[src/rtl/decoder_scan_seq_if.sv]
// Control/status bundle between a scan controller and decoder_scan_seq.
// The master drives the commands; the slave (the sequencer) drives the decoder selects and status.
interface decoder_scan_seq_if;
  logic       start;
  logic       stop;
  logic       cont;
  logic [3:0] req;
  logic       a;
  logic       b;
  logic       e;
  logic       busy;
  logic       done;

  modport master (
    output start, stop, cont, req,
    input  a, b, e, busy, done
  );

  modport slave (
    input  start, stop, cont, req,
    output a, b, e, busy, done
  );
endinterface

[src/rtl/decoder_scan_seq.sv]
// Registered break-before-make scan sequencer driving a 2-to-4 enable decoder.
// Define SCAN_SKIP_IDLE_EN to skip the dwell of channels whose req bit is low.
module decoder_scan_seq #(
  parameter int unsigned DWELL_W      = 4,
  parameter int unsigned DWELL_CYCLES = 4
) (
  input logic                clk,
  input logic                rst,
  decoder_scan_seq_if.slave  bus
);

  localparam logic [1:0] StIdle   = 2'd0;
  localparam logic [1:0] StSelect = 2'd1;
  localparam logic [1:0] StDwell  = 2'd2;

  // A dwell of 0 behaves as 1; the counter runs from load value down to 0 inclusive.
  localparam int unsigned         DwellEff = (DWELL_CYCLES == 0) ? 1 : DWELL_CYCLES;
  localparam logic [DWELL_W-1:0] CntLoad  = DWELL_W'(DwellEff - 1);

  logic [1:0]         state_q, state_d;
  logic [1:0]         ptr_q, ptr_d;
  logic [DWELL_W-1:0] cnt_q, cnt_d;
  logic               a_q, a_d;
  logic               b_q, b_d;
  logic               e_q, e_d;
  logic               busy_q, busy_d;
  logic               done_q, done_d;
  logic               pass_end;
  logic               abort;

`ifndef SCAN_SKIP_IDLE_EN
  logic unused_req;
  assign unused_req = ^bus.req;
`endif

  always_comb begin
    state_d  = state_q;
    ptr_d    = ptr_q;
    cnt_d    = cnt_q;
    done_d   = 1'b0;
    pass_end = 1'b0;
    abort    = 1'b0;

    unique case (state_q)
      StIdle: begin
        if (bus.start && !bus.stop) begin
          state_d = StSelect;
          ptr_d   = 2'd0;
        end
      end
      StSelect: begin
        if (bus.stop) begin
          abort = 1'b1;
`ifdef SCAN_SKIP_IDLE_EN
        end else if (!bus.req[ptr_q]) begin
          if (ptr_q != 2'd3) begin
            ptr_d = ptr_q + 2'd1;
          end else begin
            pass_end = 1'b1;
          end
`endif
        end else begin
          state_d = StDwell;
          cnt_d   = CntLoad;
        end
      end
      StDwell: begin
        if (bus.stop) begin
          abort = 1'b1;
        end else if (cnt_q != '0) begin
          cnt_d = cnt_q - DWELL_W'(1);
        end else if (ptr_q != 2'd3) begin
          ptr_d   = ptr_q + 2'd1;
          state_d = StSelect;
        end else begin
          pass_end = 1'b1;
        end
      end
      default: begin
        abort = 1'b1;
      end
    endcase

    if (abort) begin
      state_d = StIdle;
      ptr_d   = 2'd0;
    end

    if (pass_end) begin
      done_d  = 1'b1;
      ptr_d   = 2'd0;
      state_d = bus.cont ? StSelect : StIdle;
    end

    // Outputs are registered from the next state so they line up with the state they describe.
    a_d    = (state_d != StIdle) ? ptr_d[1] : 1'b0;
    b_d    = (state_d != StIdle) ? ptr_d[0] : 1'b0;
    e_d    = (state_d == StDwell);
    busy_d = (state_d != StIdle);
  end

  always_ff @(posedge clk or posedge rst) begin
    if (rst) begin
      state_q <= StIdle;
      ptr_q   <= 2'd0;
      cnt_q   <= '0;
      a_q     <= 1'b0;
      b_q     <= 1'b0;
      e_q     <= 1'b0;
      busy_q  <= 1'b0;
      done_q  <= 1'b0;
    end else begin
      state_q <= state_d;
      ptr_q   <= ptr_d;
      cnt_q   <= cnt_d;
      a_q     <= a_d;
      b_q     <= b_d;
      e_q     <= e_d;
      busy_q  <= busy_d;
      done_q  <= done_d;
    end
  end

  assign bus.a    = a_q;
  assign bus.b    = b_q;
  assign bus.e    = e_q;
  assign bus.busy = busy_q;
  assign bus.done = done_q;

endmodule

[src/flat_wrapper.sv]
// flat-port wrapper written by rule: the top's interface ports become plain ports
module decoder_scan_seq_flat 
#(
  parameter int unsigned DWELL_W      = 4,
  parameter int unsigned DWELL_CYCLES = 4
)
  (clk, rst, bus_start, bus_stop, bus_cont, bus_req, bus_a, bus_b, bus_e, bus_busy, bus_done);
  decoder_scan_seq_if bus_i ();
  input logic clk;
  input logic rst;
  input wire logic [$bits(bus_i.start)-1:0] bus_start;
  input wire logic [$bits(bus_i.stop)-1:0] bus_stop;
  input wire logic [$bits(bus_i.cont)-1:0] bus_cont;
  input wire logic [$bits(bus_i.req)-1:0] bus_req;
  output wire logic [$bits(bus_i.a)-1:0] bus_a;
  output wire logic [$bits(bus_i.b)-1:0] bus_b;
  output wire logic [$bits(bus_i.e)-1:0] bus_e;
  output wire logic [$bits(bus_i.busy)-1:0] bus_busy;
  output wire logic [$bits(bus_i.done)-1:0] bus_done;
  assign bus_i.start = bus_start;
  assign bus_i.stop = bus_stop;
  assign bus_i.cont = bus_cont;
  assign bus_i.req = bus_req;
  assign bus_a = bus_i.a;
  assign bus_b = bus_i.b;
  assign bus_e = bus_i.e;
  assign bus_busy = bus_i.busy;
  assign bus_done = bus_i.done;
  decoder_scan_seq #(.DWELL_W(DWELL_W), .DWELL_CYCLES(DWELL_CYCLES)) u_core (.clk(clk), .rst(rst), .bus(bus_i));
endmodule
[config.mk]
export PLATFORM = ihp-sg13g2
export DESIGN_NAME = decoder_scan_seq_flat
export DESIGN_NICKNAME = d
export VERILOG_FILES = /design/src/rtl/decoder_scan_seq_if.sv /design/src/rtl/decoder_scan_seq.sv /design/src/flat_wrapper.sv
export SDC_FILE = /design/constraint.sdc
export NUM_CORES = 1
export LEC_CHECK = 0
export BUFFER_PORTS_ARGS = -buffer_cell sg13g2_buf_1
export CAP_MARGIN = 20
export CORE_AREA = 20 20 83 86
export CTS_CLUSTER_SIZE = 5
export DETAILED_ROUTE_END_ITERATION = 8
export DIE_AREA = 0 0 103 106
export PLACE_DENSITY = 0.5
export SYNTH_ARGS = -nofsm -noshare
export SYNTH_HDL_FRONTEND = slang
export SYNTH_SLANG_ARGS = --single-unit
export TNS_END_PERCENT = 100
[constraint.sdc]
create_clock -name clk -period 1.5 [get_ports clk]
set_clock_uncertainty 0.1 [all_clocks]
set_input_delay 0.15 -clock clk [delete_from_list [all_inputs] [get_ports clk]]
set_output_delay 0.15 -clock clk [all_outputs]
set_load 0.01 [all_outputs]
* Yosys cells after proc, flatten, opt, wreduce, memory -nomap -nowiden
Cells that the tools add are included.
** Storage, ports and cells
- Output and inout port bits :: 5
- Input bits :: 9
- Flip-flop bits (word level) :: 13
- Word-level logic and storage cells :: 54
** Operators by class
- Add/sub/neg operators :: 2
- Multiplexer cells :: 29
- Reduce and logical (&&, ||, !) cells :: 8
- Equality and inequality tests :: 7
** Operator list (count)
- 2-to-1 mux 2 bit :: 13
- 2-to-1 mux 4 bit :: 3
- 2-to-1 mux 1 bit :: 9
- case mux 4 bit (2 select lines) :: 1
- inequality test 2 bit (second input constant) :: 3
- case mux 2 bit (3 select lines) :: 1
- == test 2 bit (second input constant) :: 2
- case mux 2 bit (2 select lines) :: 1
- AND reduction 4 bit :: 1
- nonzero test 2 bit :: 2
- nonzero test 4 bit :: 1
- subtractor 4 x 1 -> 4 bit (second input constant) :: 1
- adder 2 x 1 -> 2 bit (second input constant) :: 1
- == test 2 x 1 -> 1 bit (second input constant) :: 1
- logical NOT 2 bit :: 1
- inequality test 2 x 1 -> 1 bit (second input constant) :: 1
- case mux 1 bit (2 select lines) :: 1
- OR reduction 2 bit :: 1
- logical AND 1 bit :: 1
- logical NOT 1 bit :: 1

* Logic depth before layout (Yosys ltp)
- Depth in word-level cells :: 9
- Gate-level depth with buffers :: 4
- Depth with buffers taken out :: 4

* Least setup slack after synthesis
Ideal clock, no wire load.
- Kind :: register to register
- Start :: register u_core.bus.e (netlist name)
- End :: register u_core.b_q (netlist: u_core.bus.b)
- Arrival :: 783 ps
- Setup slack :: 498 ps
- Data required time :: 1281 ps
- Setup time :: 119 ps
- Buffers on the path :: 0
- Stages on the path, launching flop included :: 5
- Clock period less this slack :: 1002 ps
- Path through :: dfrbpq_1 nor2b_2 nand3_1 and3_1 a21o_1
** RTL lines
- end signal: assignment :: RTL line decoder_scan_seq.sv:108 : b_q <= 1'b0;
- end signal: assignment :: RTL line decoder_scan_seq.sv:117 : b_q <= b_d;
- end: declaration :: RTL line decoder_scan_seq.sv:24 : logic b_q, b_d;

* Worst setup path after layout
- Start :: register u_core.cnt_q[0]
- End :: register u_core.ptr_q[0]
** On the way
- Word-level cells in the longest chain between the ends :: 6
- Elaborated cells between the ends (all ways) :: 9
- Classes of those cells :: mux (8); reduce/logical (1)
** RTL lines
- start: declaration :: RTL line decoder_scan_seq.sv:22 : logic [DWELL_W-1:0] cnt_q, cnt_d;
- start signal: assignment :: RTL line decoder_scan_seq.sv:115 : cnt_q <= cnt_d;
- nonzero test 4 bit (*) :: RTL line decoder_scan_seq.sv:70 : end else if (cnt_q != '0) begin
- 2-to-1 mux 2 bit :: RTL line decoder_scan_seq.sv:70
- 2-to-1 mux 2 bit :: RTL line decoder_scan_seq.sv:68 : if (bus.stop) begin
- case mux 2 bit (2 select lines) :: RTL line decoder_scan_seq.sv:44 : unique case (state_q)
- 2-to-1 mux 2 bit :: RTL line decoder_scan_seq.sv:84 : if (abort) begin
- 2-to-1 mux 2 bit (*) :: RTL line decoder_scan_seq.sv:89 : if (pass_end) begin
- via u_core.ptr_d[0] :: RTL line decoder_scan_seq.sv:21 : logic [1:0] ptr_q, ptr_d;
- end signal: assignment :: RTL line decoder_scan_seq.sv:114 : ptr_q <= ptr_d;
- end: declaration :: RTL line decoder_scan_seq.sv:21
Mark *: on every way through the listed nets, which the timed path passes. The rest lies on a longest branch.
A chain may end at the register's enable or synchronous reset.

==> impl_results.md <==
* Largest area contributor in the netlist: dfrbpq_1
* Register Area at 588 um^2
* Leakage power at 161 nW
* Hold buffer count at cts at 0
* Vias per inst at 6.36
* Top-count cell post-synth: dfrbpq_1
* ANT cells at 0
* GR Util All Layers at 2.76%
* Post-synthesis xor/xnor area fraction at 0%
* Min Clock Period, post-route at 1130 ps
* Total vias in the final route at 515
* Post-route DRC at 0
* Top post-synthesis cells by area: dfrbpq_1 (52%), a21oi_1 (4.0%), o21ai_1 (4.0%)
* Fin. Hold Viols at 0
* Largest family of logic cells by synthesized area: simple AND/OR/NAND/NOR gates
* Core area at 3770 um^2
* Setup TNS at 0 ps
* Max Clk Rate at 0.883 GHz
* Yosys Warn Count at 1
* Area of the mapped netlist at 1130 um^2
* Final Util at 32.9%
* Nature of the critical path endpoint: flip-flop
* DP Worst Slack at 405 ps
* Post-DRT Antenna Nets at 0
* Post-synth top cells: dfrbpq_1 (12), inv_1 (8), a21oi_1 (5), o21ai_1 (5), nor2_1 (4)
* Resize count post-CTS at 0
* Initial Utilization at 29.9%
* Hold WC Path Type: input pin to flip-flop
* Fin. max-slew vios at 0
* Min-delay src: bus_stop
* Cells after synthesis at 66
* Worst path arrival time at 1070 ps
* Reg-to-Reg Start: u_core.cnt_q[0]
* First-pass GRT wire length at 3250 um
* Clock Path Buffers at 2
* Post-DP HPWL at 1520 um
* Avg Cell Area, Syn at 17.1 um^2
* Max-fanout violation count at 0
* Post-synth top area share at 52.2%
* Mux share of post-synthesis cell area at 3.22%
* Final Routed Wirelength at 1890 um
* Status: completed
* Critical Path Start Type: flip-flop
* Clock sink total at 12
* Setup WS post-layout at 368 ps
* H-tree Lvls at 1
* Worst Path Max Fanout at 6
* # setup viols final at 0
* Num CTS Buffers at 3
* Required @ worst endpoint at 1440 ps
* Pwr per Cell Area at 563 nW/um^2
* Slew @ Worst Pin at 223 ps
* Layout area overhead at 10.1%
* Final Net Count at 92
* Pre-Repair DR Iteration Count at 2
* Share of layout cells above drive strength 1 at 8.64%
* Ports at 14
* Chip height at 106 um
* Unrepaired setup endpoints after global routing: false
* Full die area at 10900 um^2
* Crit path from: u_core.cnt_q[0]
* PortBufs at 9
* Seq cells post-synth at 12
* Yosys cell types at 23
* Skew-Pair Late Insertion Delay at 160 ps
* Tapcell Cnt at 0
* Fill count at 257
* CTS tree: done
* Largest net degree at the start of global routing at 8
* Max Cap Viol at 0
* Routability Congestion at 0.473
* Avg WL per Cell at 23.3 um
* Normalized max-slew margin at 91.1%
* Final Cycle Share at 75.5%
* Reg clk slew, reported paths at 70 ps
* Critical path class: flip-flop to flip-flop
* Multi-input gate area at 495 um^2
* Initial antenna violation count at 0
* Gr ovfl total at 0
* Syn nets at 75
* Max VDD drop at 1.58 mV
* Root Buffer: buf_2
* Compound-Gate Fraction of Synth Area at 15.0%
* Vias in the first global route at 549
* Die width at 103 um
* Post-CTS setup buffer count at 0
* Simple-gate share of the synthesized area at 25.8%
* Synth Flop Type: dfrbpq_1
* Sequential fraction of the synthesis area at 52.2%
* Detailed Route Iter0 Violations at 24
* Floorplan row count at 16
==> kinds of logic after synthesis <==
family / Yosys count
buf+inv: 8
flops: 12
simple gates: 28
mux: 2
compound gates: 16
==> state kept, by name, indices dropped and copies added, names as in the netlist <==
signal,cells
u_core.bus.a,1
u_core.ptr_q,2
u_core.bus.done,1
u_core.bus.e,1
u_core.bus.b,1
u_core.cnt_q,4
u_core.bus.busy,1
u_core.state_q,1
==> stage by stage <==
step	power (mW)	cells	hold WS, ps	area, um^2
3_3_place_gp	0.604	78	200	1210
5_1_grt	0.733	81	105	1240
4_1_cts	0.704	81	107	1240
2_1_floorplan	0.573	66	144	1130
6_report	0.699	81	115	1240
3_5_place_dp	0.605	78	208	1210
==> report_power, final <==
| part | switching [mW] | internal [mW] | total (mW) |
|---|---|---|---|
| registers | 0.0288 | 0.472 | 0.501 |
| clock network | 0.0621 | 0.0401 | 0.102 |
| logic | 0.0519 | 0.0442 | 0.0962 |
==> critical path: stages, from the launching register on <==
cell and delay, ps:
dfrbpq_1 250, nor3_2 210, nand3_1 220, or2_1 150, a21oi_1 70
==> routing by layer <==
layer	share of wire [%]	global-route usage (%)	routed length (um)
Metal3	43	3.88	805
Metal2	57	7.77	1070
Metal5	0	0	0
Metal4	0.74	0	14
==> final cells by class <==
| type | count | area share, % |
|---|---|---|
| Clock buffer | 3 | 2.19 |
| Multi-Input combinational cell | 46 | 39.9 |
| Timing Repair Buffer | 12 | 7.02 |
| Sequential cell | 12 | 47.4 |
| Inverter | 8 | 3.51 |
==> worst paths after layout <==
kind / to / slack, ps / cells after the start
setup / recovery: u_core.ptr_q[0] / 370 / 4
max in group asynchronous: u_core.cnt_q[0] / 840 / 3
min in group asynchronous: u_core.state_q[0] / 200 / 2
hold reg to reg: u_core.bus.done / 220 / 2
setup reg to reg: u_core.ptr_q[0] / 370 / 4
hold / removal: u_core.cnt_q[3] / 110 / 3
==> cells in the final DEF, fill, tap and decap left out, drive strengths merged <==
master	netlist	routed
mux2	2	2
o21ai	5	5
a221oi	2	2
and4	1	1
a21oi	5	5
nand3b	2	2
buf	0	15
nor2	4	4
and2	3	3
nand2b	2	2
nor2b	4	4
inv	8	8
nand4	1	1
nand3	2	2
and3	1	1
nand2	3	3
dfrbpq	12	12
a21o	3	3
or2	1	1
a22oi	1	1
nor3	3	3
nor4	1	1
Power figures use the tool's default switching activity.
